<file path="config.mk">
export PLATFORM = ihp-sg13g2
export DESIGN_NAME = hls_shared_adder_arbiter
export DESIGN_NICKNAME = d
export VERILOG_FILES = /design/src/rtl/hls_shared_adder_arbiter.sv
export SDC_FILE = /design/constraint.sdc
export NUM_CORES = 1
export LEC_CHECK = 0
export CORE_MARGIN = 20
export CORE_UTILIZATION = 49
export DETAILED_ROUTE_END_ITERATION = 8
export DONT_BUFFER_PORTS = 1
export PLACE_DENSITY = 0.75
export RECOVER_POWER = 25
export SYNTH_ARGS = -nofsm -noshare
export SYNTH_HDL_FRONTEND = slang
export SYNTH_SLANG_ARGS = --single-unit
</file>
<file path="constraint.sdc">
create_clock -name Clk -period 3 [get_ports Clk]
set_input_delay 0.6 -clock Clk [delete_from_list [all_inputs] [get_ports Clk]]
set_output_delay 0.6 -clock Clk [all_outputs]
set_load 0.02 [all_outputs]
</file>
<file path="src/rtl/hls_shared_adder_arbiter.sv">
// hls_shared_adder_arbiter: round-robin arbiter sharing one pipelined adder among NREQ HLSM controllers.
// Each pipeline stage carries a one-hot tag (zero means bubble) and the sum, which holds across bubbles.
module hls_shared_adder_arbiter #(
    parameter int NREQ  = 4,
    parameter int WIDTH = 32,
    parameter int LAT   = 2
) (
    input  logic                  Clk,
    input  logic                  Rst,
    input  logic [NREQ-1:0]       Req,
    input  logic [NREQ*WIDTH-1:0] OpA,
    input  logic [NREQ*WIDTH-1:0] OpB,
    output logic [NREQ-1:0]       Gnt,
    output logic [NREQ-1:0]       RVal,
    output logic [WIDTH-1:0]      Result,
    output logic                  Busy,
    output logic [15:0]           IssueCnt
);
    localparam int PW = $clog2(NREQ);

    logic [PW-1:0]    ptr;
    logic [PW-1:0]    idx;
    logic [PW-1:0]    k;
    logic             hit;
    logic [WIDTH-1:0] a;
    logic [WIDTH-1:0] b;
    logic [NREQ-1:0]  t [LAT];
    logic [WIDTH-1:0] s [LAT];

    // Scan descending offsets so the lowest offset from ptr wins.
    always_comb begin
        hit = 1'b0;
        k   = '0;
        idx = '0;
        for (int i = NREQ-1; i >= 0; i--) begin
            idx = PW'((int'(ptr) + i) % NREQ);
            if (Req[idx]) begin
                hit = 1'b1;
                k   = idx;
            end
        end
        Gnt = (hit && !Rst) ? (NREQ'(1) << k) : '0;
    end

    assign a = OpA[int'(k)*WIDTH +: WIDTH];
    assign b = OpB[int'(k)*WIDTH +: WIDTH];

    always_ff @(posedge Clk) begin
        if (Rst) begin
            ptr      <= '0;
            IssueCnt <= '0;
            for (int i = 0; i < LAT; i++) begin
                t[i] <= '0;
                s[i] <= '0;
            end
        end else begin
            t[0] <= Gnt;
            if (|Gnt) begin
                s[0]     <= a + b;
                ptr      <= (k == PW'(NREQ-1)) ? '0 : k + 1'b1;
                IssueCnt <= IssueCnt + 1'b1;
            end
            for (int i = 1; i < LAT; i++) begin
                t[i] <= t[i-1];
                if (|t[i-1])
                    s[i] <= s[i-1];
            end
        end
    end

    assign RVal   = t[LAT-1];
    assign Result = s[LAT-1];

    always_comb begin
        Busy = 1'b0;
        for (int i = 0; i < LAT; i++)
            Busy = Busy | (|t[i]);
    end
endmodule

</file>
Word level (Yosys, flattened, before mapping)
Memory sizes are Yosys's and may differ from the RTL's.
Index checks and enable logic that the tools add are counted.
- $add $sub $neg: 6
- $lt $le $gt $ge: 4
- equality and inequality tests: 1
- shift operators: 3
- muxes and demuxes: 31
- bitwise logic cells: 5
- reduce and logical (&&, ||, !) cells: 5
- operator list (kind ; number):
    $shiftx A128 B8 Y32 ; 2
    $mux W32 ; 2
    $add A32 B32 Y32 ; 1
    $mux W1 ; 17
    $add A16 B1 Y16 const B ; 1
    $lt A2 B3 Y1 const B ; 4
    $mux W4 ; 3
    $reduce_or A4 Y1 ; 3
    $mux W2 ; 5
    $bmux W1 S2 ; 4
    $or A1 B1 Y1 ; 5
    $add A2 B1 Y2 const B ; 2
    $add A2 B2 Y2 const B ; 2
    $shl A1 B2 Y4 const A ; 1
    $eq A2 B2 Y1 const B ; 1
    $logic_and A1 B1 Y1 ; 1
    $logic_not A1 Y1 ; 1
- register bits after elaboration: 18
- bits in writable memories: 72
- output and inout bits: 57
- memories kept: 2
- memories (memory ; depth ; width ; rd ports ; clocked after memory_dff ; wr ports ; RTL line ; RTL):
    s ; 2 ; 32 ; 2 ; 0 ; 2 ; 28 ; logic [WIDTH-1:0] s [LAT];
    t ; 2 ; 4 ; 2 ; 0 ; 2 ; 27 ; logic [NREQ-1:0] t [LAT];

Logic depth before layout (Yosys ltp)
Gate-level depths: netlist of the first run.
- word-level depth: 14
- gate-level depth with buffers: 22
- depth with buffers taken out: 16

Least setup slack after synthesis of the first run
No wires, ideal clock.
- kind: input-to-reg
- start: input port Req[1]
- end: memory s[0][30]
- arrival time: 3.077 ns
- required time: 2.874 ns
- setup slack: -0.203 ns
- stages on the path: 21
- buffers on the path: 5
- cells stage by stage: buf_8 > nor2b_1 > or3_1 > a22oi_1 > buf_2 > buf_16 > buf_8 > mux4_1 > inv_1 > a221oi_1 > a221oi_1 > nand2_2 > o21ai_1 > nand4_1 > a221oi_1 > buf_2 > o21ai_1 > o21ai_1 > mux2_1 > o21ai_1 > a21oi_1
- RTL lines (element ; RTL line ; RTL):
    start: declaration ; 10 ; input logic [NREQ-1:0] Req,
    end: declaration ; 28 ;

==> flow_metrics.py, run 1 <==
metrics = {
    "power_and_ir_drop": {
        "p_leak_nw": 679,
        "vdd_drop_max_mv": 3.41,
        "intPower_mw": 4.13,
        "switching_power_mw": 1.70,
        "power_frac_seq_pct": 37.1,
        "pwr_density_cell_nw_per_um2": 372,
        "power_frac_comb_pct": 43.0,
        "clkPwrFrac_pct": 19.9,
        "swShare_pct": 29.2,
    },
    "min_path": {
        "hold_path.class": "flop to flop",
    },
    "placed_design": {
        "hpwlAfterDp_microns": 26400,
        "placed_cells": 961,
        "routabilityCongestion": 0.720,
        "port_buffers": 0,
    },
    "timing": {
        "drv_fanout": 1,
        "relSlewSlack_pct": 78.0,
        "rsz0062_at_grt": "yes",
        "fin_crit_sh_pct": 104,
        "hold_viol": 0,
        "finalMaxSlewViolations": 0,
        "finClkSkew_ns": 0.00574,
        "holdWs_ns": 0.289,
        "layout_setup_ws_ns": -0.129,
        "period_minus_slack_ns": 3.13,
        "worst_pin_slew_ns": 0.552,
        "fmax_mhz": 320,
        "setup_viol": 7,
    },
    "drt": {
        "vias": 6333,
        "vias_per_cell": 6.06,
        "metal4_wirelength_microns": 1040,
        "wl_metal2_microns": 16700,
        "route.metal3.wl_microns": 14800,
        "routedWlPerCell_microns": 31.2,
        "first_pass_iters": 4,
        "finalWirelength_microns": 32600,
        "drt_drc_violations_left": 0,
        "dr.first_iter.drc_count": 327,
        "drtAntennaViolNets": 0,
    },
    "clocking": {
        "clock_path_buffers": 2,
        "worstSkewPairLatency_ns": 0.29,
        "cts_tree": "done",
        "clkSinkCount": 90,
        "numCtsBuffers": 17,
        "holdBufCountCts": 0,
        "cts-root-buf": "buf_8",
        "cts.clk_slew.worst_paths_ns": 0.03,
        "h-tree-depth": 4,
    },
    "floorplan": {
        "tapCellCount": 0,
        "io_pins": 319,
        "fp.dieH_microns": 201,
        "dieWidth_microns": 201,
        "die_area_sq_um": 40200,
        "start_util_pct": 50.8,
        "core.rowCount": 41,
        "core_sq_um": 24800,
    },
    "logic_synthesis": {
        "seq_area_frac_synth_pct": 34.9,
        "netlist_instances": 786,
        "yosys_most_used_dff": "dfrbpq_1",
        "yosysWarnings": 1,
        "syn_area_sq_um": 12600,
        "ys_top_cells_by_count": "nand2_1, dfrbpq_1, nor2_1",
        "synth_area_leader_cell": "dfrbpq_1",
        "synth.distinct_cells": 35,
        "synth.most_common_cell": "nand2_1",
        "synth.avg_cell_area_sq_um": 16.1,
        "synthTopCellsByArea": "dfrbpq_1, mux4_1, nand2_1",
        "synth_top_area_share_pct": 34.9,
        "ys_ff_latch": 90,
    },
    "layout": {
        "layout.cells.non_filler": 1045,
        "drive_gt1_share_pct": 8.04,
        "seqCellArea_sq_um": 4410,
        "syn2layout_area_growth_pct": 24.0,
        "fill_cells": 1247,
        "antenna_cells": 0,
        "multiInputGateArea_sq_um": 7430,
        "nets": 1303,
    },
    "setup_path": {
        "cpPeakStageDelay_ns": 0.24,
        "required_ns": 3.17,
        "cp_slowest_cell": "mux4_1",
        "cp_max_fo": 5,
        "crit_arrival_ns": 3.30,
        "path_class": "input port to flop",
        "critPathLaunchType": "input port",
        "crit_path_end_kind": "flop",
        "timing.critical_path.cells": "nor2b_1, or3_1, a22oi_1, buf_8, buf_16, mux4_1, xnor2_1, buf_1, nor2_2, a221oi_1, buf_1, buf_2, nor2b_2, a21oi_2, o21ai_1, a221oi_1, a221oi_1, a21oi_2, o21ai_1, buf_1, nand2_1, nand3_1",
    },
    "run_status": {
        "status": "finished with violations",
        "violations": "max-fanout violations, negative setup slack",
    },
    "global_route": {
        "first_global_vias": 6415,
        "grt_use_total_pct": 10.1,
        "grt_max_degree": 84,
        "grt-ovfl-total": 0,
        "antenna_found_initial": 0,
        "grt_pass1_wl_microns": 45300,
    },
    "run": {
        "maxCapViolCount": 0,
    },
}
==> cells in the final DEF, fill, tap and decap left out, drive strengths merged, types with 6 or more instances in the layout <==
| master | count |
|---|---|
| inv | 31 |
| xnor2 | 53 |
| nor2 | 86 |
| nand2b | 6 |
| nand3 | 16 |
| or2 | 14 |
| nor2b | 13 |
| and2 | 7 |
| xor2 | 18 |
| a22oi | 8 |
| nor3 | 25 |
| mux4 | 64 |
| nand2 | 140 |
| and3 | 7 |
| dfrbpq | 90 |
| tiehi | 90 |
| a221oi | 7 |
| buf | 248 |
| o21ai | 31 |
| a21oi | 69 |
==> routing by layer <==
layer	GRT usage, %	part of all wire (%)
Metal5	0	0.0061
Metal3	17.1	45
Metal4	0.356	3.2
Metal2	23.7	51
==> sequential cells by signal, summed over array words and instances (netlist names) <==
register  count
s            64
ptr           2
t             8
IssueCnt     16
==> power by group through the flow <==
| stage | logic, mW | registers (mW) | clock network (mW) |
|---|---|---|---|
| 2_1_floorplan | 1.68 | 2.07 | 0 |
| 3_3_place_gp | 2.11 | 2.18 | 0 |
| 5_1_grt | 2.74 | 2.20 | 1.22 |
| 3_5_place_dp | 2.15 | 2.19 | 0 |
| 4_1_cts | 2.27 | 2.18 | 1.18 |
| 6_report | 2.51 | 2.16 | 1.16 |
==> critical path, delay by kind of cell <==
family | cells | cell delay, ns
simple gates | 6 | 0.50
buf+inv | 6 | 0.64
compound gates | 8 | 1.16
mux | 1 | 0.24
xor+xnor | 1 | 0.16
==> cell families after synthesis <==
group           after synthesis  synth area share [%]
compound gates              119                  9.17
mux                          66                  19.6
xor+xnor                     71                  8.16
buf+inv                     109                  6.93
flops                        90                  34.9
simple gates                330                  21.1
other cells                   1                0.0575
==> final cells by class <==
cell class / instances / share of cell area, %
multi-input cells: 586 / 47.5
flip-flops and latches: 90 / 28.2
repair buffers: 231 / 14.3
clock buffers: 17 / 4.79
tie cells: 90 / 4.17
inverters: 25 / 0.869
clock inverters: 6 / 0.209
==> worst paths after layout <==
check / startpoint / end / slack (ns) / depth (start not counted)
min reg2reg: t[0][1] / t[0][5] / 0.29 / 1
max reg2reg: ptr[0] / s[0][19] / -0.04 / 22
max: Req[2] / s[0][19] / -0.13 / 22
min: t[0][1] / t[0][5] / 0.29 / 1
==> through the flow <==
step / utilization, % / setup TNS, ns / power, mW / worst slack (ns) / cell area [sq um]
3_3_place_gp: 56.5 / -2.64 / 4.30 / -0.296 / 14000
3_5_place_dp: 56.5 / -3.67 / 4.34 / -0.401 / 14000
6_report: 63.0 / -0.426 / 5.83 / -0.129 / 15700
4_1_cts: 60.9 / 0 / 5.62 / 0.00456 / 15100
2_1_floorplan: - / -0.480 / 3.75 / -0.179 / 13300
5_1_grt: 63.0 / -2.60 / 6.16 / -0.284 / 15700
==> repair_timing <==
action,4_1_cts,5_1_grt
pin swaps,16,42
endpoints found under the setup margin,7,13
setup buffers,28,41
resized for setup,16,44
hold endpoints to repair,0,0
(Power assumes the default switching activity.)
==> run 2, diff against run 1 <==
--- a/config.mk
+++ b/config.mk
@@ -11,6 +11,7 @@
 export DONT_BUFFER_PORTS = 1
 export PLACE_DENSITY = 0.75
 export RECOVER_POWER = 25
+export SKIP_CTS_REPAIR_TIMING = 1
 export SYNTH_ARGS = -nofsm -noshare
 export SYNTH_HDL_FRONTEND = slang
 export SYNTH_SLANG_ARGS = --single-unit
==> flow_metrics.py, run 2 (synthesized netlist as in run 1, its figures left out) <==
metrics = {
    "min_path": {
        "worstHoldStart": "t[0][2]",
        "hold_path.class": "flop to flop",
    },
    "global_route": {
        "grt_max_degree": 84,
        "antenna_found_initial": 0,
        "grt_pass1_wl_microns": 44200,
        "first_global_vias": 6268,
        "grt_use_total_pct": 9.86,
        "grt-ovfl-total": 0,
    },
    "setup_path": {
        "cpPeakStageDelay_ns": 0.24,
        "crit_path_end_kind": "flop",
        "crit_path_frequent_cell": "a221oi_1",
        "crit_family": "compound AO/OA/AOI/OAI gates",
        "cp_max_fo": 7,
        "cp_num_buf_inv": 5,
        "path_class": "input port to flop",
        "crit_arrival_ns": 3.26,
        "reg2reg_from": "ptr[0]",
        "timing.critical_path.cells": "nor2b_1, or3_1, a22oi_1, buf_8, buf_16, mux4_1, xnor2_1, a221oi_1, a221oi_1, buf_1, buf_2, nor2b_2, a21oi_2, o21ai_1, a221oi_1, a221oi_1, a21oi_2, o21ai_1, buf_1, nand2_1, nand3_1",
        "critPathLaunchType": "input port",
        "startpoint": "Req[2]",
        "required_ns": 3.17,
        "cp_slowest_cell": "mux4_1",
    },
    "floorplan": {
        "io_pins": 319,
        "fp.dieH_microns": 201,
        "die_area_sq_um": 40200,
        "tapCellCount": 0,
        "start_util_pct": 50.8,
        "core_sq_um": 24800,
        "dieWidth_microns": 201,
        "core.rowCount": 41,
    },
    "power_and_ir_drop": {
        "p_leak_nw": 694,
        "pwr_density_cell_nw_per_um2": 370,
        "vdd_drop_max_mv": 3.37,
        "power_mw": 5.63,
    },
    "clocking": {
        "h-tree-depth": 4,
        "numCtsBuffers": 17,
        "clkSinkCount": 90,
        "worstSkewPairLatency_ns": 0.30,
        "cts_tree": "done",
        "cts-root-buf": "buf_8",
        "cts.clk_slew.worst_paths_ns": 0.03,
        "clock_path_buffers": 2,
    },
    "timing": {
        "fmax_mhz": 324,
        "fin_tns_setup_ns": -0.228,
        "rsz0062_at_grt": "yes",
        "relSlewSlack_pct": 78.4,
        "layout_setup_ws_ns": -0.0873,
        "drv_fanout": 1,
        "setup_viol": 6,
        "finalMaxSlewViolations": 0,
        "finClkSkew_ns": 0.00699,
        "worst_pin_slew_ns": 0.542,
        "period_minus_slack_ns": 3.09,
        "holdWs_ns": 0.284,
        "fin_crit_sh_pct": 103,
        "hold_viol": 0,
    },
    "drt": {
        "first_pass_iters": 4,
        "dr.first_iter.drc_count": 297,
        "drt_drc_violations_left": 0,
        "finalWirelength_microns": 30700,
        "vias_per_cell": 5.98,
        "drtAntennaViolNets": 0,
        "routedWlPerCell_microns": 30.6,
        "vias": 5989,
    },
    "run_status": {
        "status": "finished with violations",
        "violations": "max-fanout violations, negative setup slack",
    },
    "layout": {
        "regMostFlops": "s",
        "multiInputGateArea_sq_um": 7440,
        "antenna_cells": 0,
        "fin_util_pct": 61.2,
        "syn2layout_area_growth_pct": 20.5,
        "nets": 1260,
        "layout.cells.non_filler": 1002,
        "mostFrequentLayoutCell": "buf_1",
        "largest_reg_flops": 64,
        "seqCellArea_sq_um": 4410,
        "fill_cells": 1302,
        "reg.largest.list": "s (64), IssueCnt (16), t (8)",
        "drive_gt1_share_pct": 7.88,
        "final_cell_area_sq_um": 15200,
        "mostFrequentLayoutCells": "buf_1, nand2_1, dfrbpq_1, tiehi, nor2_1",
    },
    "placed_design": {
        "dp_slack_ns": -0.401,
        "hpwlAfterDp_microns": 26400,
        "placedInstanceArea_sq_um": 14000,
        "routabilityCongestion": 0.720,
        "port_buffers": 0,
        "placed_cells": 961,
    },
    "run": {
        "maxCapViolCount": 0,
    },
}
==> run 2: cell types whose count changed in the layout (fill, tap and decap cells not counted), sizes merged <==
cell,change
buf,-43
==> run 2: path summary, 6_finish.rpt <==
check	endpoint	slack, ns	cells past startpoint
setup reg to reg	s[0][19]	0.03	21
setup / recovery	s[0][19]	-0.09	21
hold reg to reg	t[0][6]	0.28	1
hold / removal	t[0][6]	0.28	1
==> run 2: area by class of cell <==
| cell class | count | share of cell area, % |
|---|---|---|
| timing repair buffer | 188 | 11.8 |
| clock inverter | 6 | 0.215 |
| sequential | 90 | 29.0 |
| tie | 90 | 4.29 |
| multi-input combinational | 586 | 48.9 |
| inverter | 25 | 0.895 |
| clock buffer | 17 | 4.93 |
==> run 2: worst reg2reg max path, stage delays in order (launching register included) <==
cell and delay, ns:
dfrbpq_1 0.21, nor2b_1 0.06, or3_1 0.13, a22oi_1 0.12
buf_8 0.14, buf_16 0.09, mux4_1 0.24, xnor2_1 0.17
a221oi_1 0.08, a221oi_1 0.23, buf_1 0.12, buf_2 0.08
nor2b_2 0.17, a21oi_2 0.09, o21ai_1 0.11, a221oi_1 0.11
a221oi_1 0.23, a21oi_2 0.14, o21ai_1 0.14, buf_1 0.10
nand2_1 0.04, nand3_1 0.04
==> run 2: power breakdown <==
group	switching [mW]	internal [mW]	total (mW)
Combinational	1.09	1.21	2.31
Sequential	0.163	2.00	2.17
Clock	0.354	0.803	1.16
==> run 2: per-layer routing <==
metal / vias to the layer above / wire length [microns] / track usage [%]
Metal5: - / 0 / 0
Metal4: 0 / 598 / 0.0778
Metal3: 114 / 14500 / 17.0
Metal2: 2693 / 15600 / 23.0
Metal1: 3182 / - / -
==> run 3, diff against run 2 <==
--- a/config.mk
+++ b/config.mk
@@ -9,7 +9,7 @@
 export CORE_UTILIZATION = 49
 export DETAILED_ROUTE_END_ITERATION = 8
 export DONT_BUFFER_PORTS = 1
-export PLACE_DENSITY = 0.75
+export PLACE_DENSITY = 0.68
 export RECOVER_POWER = 25
 export SKIP_CTS_REPAIR_TIMING = 1
 export SYNTH_ARGS = -nofsm -noshare
==> flow_metrics.py, run 3 (synthesized netlist as in run 1, its figures left out) <==
metrics = {
    "timing": {
        "rsz0062_at_grt": "yes",
        "finClkSkew_ns": 0.00395,
        "relSlewSlack_pct": 75.6,
        "holdWs_ns": 0.281,
        "finalMaxSlewViolations": 0,
        "fmax_mhz": 330,
        "setup_viol": 3,
        "period_minus_slack_ns": 3.03,
        "hold_viol": 0,
        "fin_crit_sh_pct": 101,
        "layout_setup_ws_ns": -0.0276,
        "fin_tns_setup_ns": -0.0449,
        "worst_pin_slew_ns": 0.613,
        "drv_fanout": 1,
    },
    "global_route": {
        "grt-ovfl-total": 0,
        "first_global_vias": 6423,
        "grt_use_total_pct": 9.96,
        "grt_pass1_wl_microns": 45000,
        "antenna_found_initial": 0,
        "grt_max_degree": 84,
    },
    "clocking": {
        "worstSkewPairLatency_ns": 0.29,
        "numCtsBuffers": 17,
        "h-tree-depth": 4,
        "cts.clk_slew.worst_paths_ns": 0.03,
        "cts_tree": "done",
        "clock_path_buffers": 2,
        "clkSinkCount": 90,
        "cts-root-buf": "buf_8",
    },
    "setup_path": {
        "reg2regPathDepth": 20,
        "cp_slowest_cell": "mux4_1",
        "endpoint": "s[0][31]",
        "timing.critical_path.cells": "nor2b_2, or2_1, a22oi_1, buf_8, buf_16, buf_4, mux4_1, a22oi_1, o21ai_1, a21o_1, and4_2, o21ai_1, nand4_1, a221oi_1, o21ai_1, buf_2, a221oi_1, a221oi_1, xnor2_1, a21oi_1",
        "path_class": "input port to flop",
        "reg2reg_from": "ptr[0]",
        "worstReg2RegEnd": "s[0][31]",
        "required_ns": 3.17,
        "crit_arrival_ns": 3.20,
        "reg2reg_setup_slack_ns": 0.06,
        "cp_max_fo": 6,
        "cpPeakStageDelay_ns": 0.28,
        "startpoint": "Req[0]",
        "crit_path_end_kind": "flop",
        "critPathLaunchType": "input port",
    },
    "drt": {
        "vias": 6311,
        "vias_per_cell": 6.16,
        "routedWlPerCell_microns": 31.3,
        "drtAntennaViolNets": 0,
        "first_pass_iters": 4,
        "drt_drc_violations_left": 0,
        "finalWirelength_microns": 32000,
        "dr.first_iter.drc_count": 347,
    },
    "power_and_ir_drop": {
        "power_mw": 5.69,
        "pwr_density_cell_nw_per_um2": 369,
        "power_frac_comb_pct": 41.6,
        "p_leak_nw": 687,
        "vdd_drop_max_mv": 13.1,
        "swShare_pct": 29.0,
        "intPower_mw": 4.04,
        "power_frac_seq_pct": 38.1,
        "clkPwrFrac_pct": 20.3,
        "switching_power_mw": 1.65,
    },
    "layout": {
        "syn2layout_area_growth_pct": 22.1,
        "regMostFlops": "s",
        "fin_util_pct": 62.0,
        "nets": 1282,
        "mostFrequentLayoutCell": "buf_1",
        "reg.largest.list": "s (64), IssueCnt (16), t (8)",
        "largest_reg_flops": 64,
        "antenna_cells": 0,
        "final_cell_area_sq_um": 15400,
        "mostFrequentLayoutCells": "buf_1, nand2_1, dfrbpq_1, tiehi, nor2_1",
        "fill_cells": 1270,
        "drive_gt1_share_pct": 6.64,
    },
    "placed_design": {
        "placedInstanceArea_sq_um": 14200,
        "hpwlAfterDp_microns": 26800,
        "port_buffers": 0,
        "routabilityCongestion": 0.738,
    },
    "floorplan": {
        "fp.dieH_microns": 201,
        "io_pins": 319,
        "tapCellCount": 0,
        "dieWidth_microns": 201,
        "core.rowCount": 41,
        "start_util_pct": 50.8,
        "core_sq_um": 24800,
        "die_area_sq_um": 40200,
    },
    "min_path": {
        "hold_path.class": "flop to flop",
    },
    "run_status": {
        "status": "finished with violations",
        "violations": "max-fanout violations, negative setup slack",
    },
    "run": {
        "maxCapViolCount": 0,
    },
}
run 3: final cells by class:
type,instances,area [sq um],share of cell area [%]
Clock buffer,17,749,4.86
Sequential cell,90,4410,28.6
Inverter,25,136,0.883
Multi-Input combinational cell,586,7380,47.9
Clock inverter,6,32.7,0.212
Timing Repair Buffer,210,2050,13.3
Tie cell,90,653,4.24
run 3: layer usage:
metal | track usage [%] | vias to the layer above | wire, microns
Metal2 | 22.8 | 2905 | 15800
Metal5 | 0 | - | 0
Metal3 | 17.0 | 188 | 15000
Metal4 | 0.689 | 0 | 1200
Metal1 | - | 3218 | -
run 3: critical path: cells and delay by family:
kind	cells	cell delay [ns]
multiplexers	1	0.28
XOR/XNOR	1	0.12
buffers and inverters	4	0.40
AND/OR/NAND/NOR	4	0.45
AO/OA/AOI/OAI	10	1.36
run 3: how the worst min path moves through the flow:
stage	endpoint	slack, ns	cells after the start	from
after floorplan	t[0][5]	0.26	1	t[0][1]
after global placement	t[0][5]	0.27	1	t[0][1]
after detailed placement	t[0][5]	0.28	1	t[0][1]
after CTS	t[0][5]	0.28	1	t[0][1]
after global routing	t[0][4]	0.30	1	t[0][0]
final	t[0][5]	0.28	1	t[0][1]
run 3: through the flow:
step / cells / worst slack (ns)
floorplan: 875 / -0.179
global route: 1024 / -0.176
CTS: 989 / -0.127
global placement: 966 / -0.205
detailed placement: 966 / -0.337
finish: 1024 / -0.0276
run 3: power by group through the flow:
stage	Combinational [mW]	Clock, mW	Sequential, mW
2_1_floorplan	1.68	0	2.07
3_3_place_gp	2.14	0	2.18
3_5_place_dp	2.23	0	2.19
4_1_cts	2.24	1.18	2.18
5_1_grt	2.58	1.22	2.20
6_report	2.37	1.16	2.17
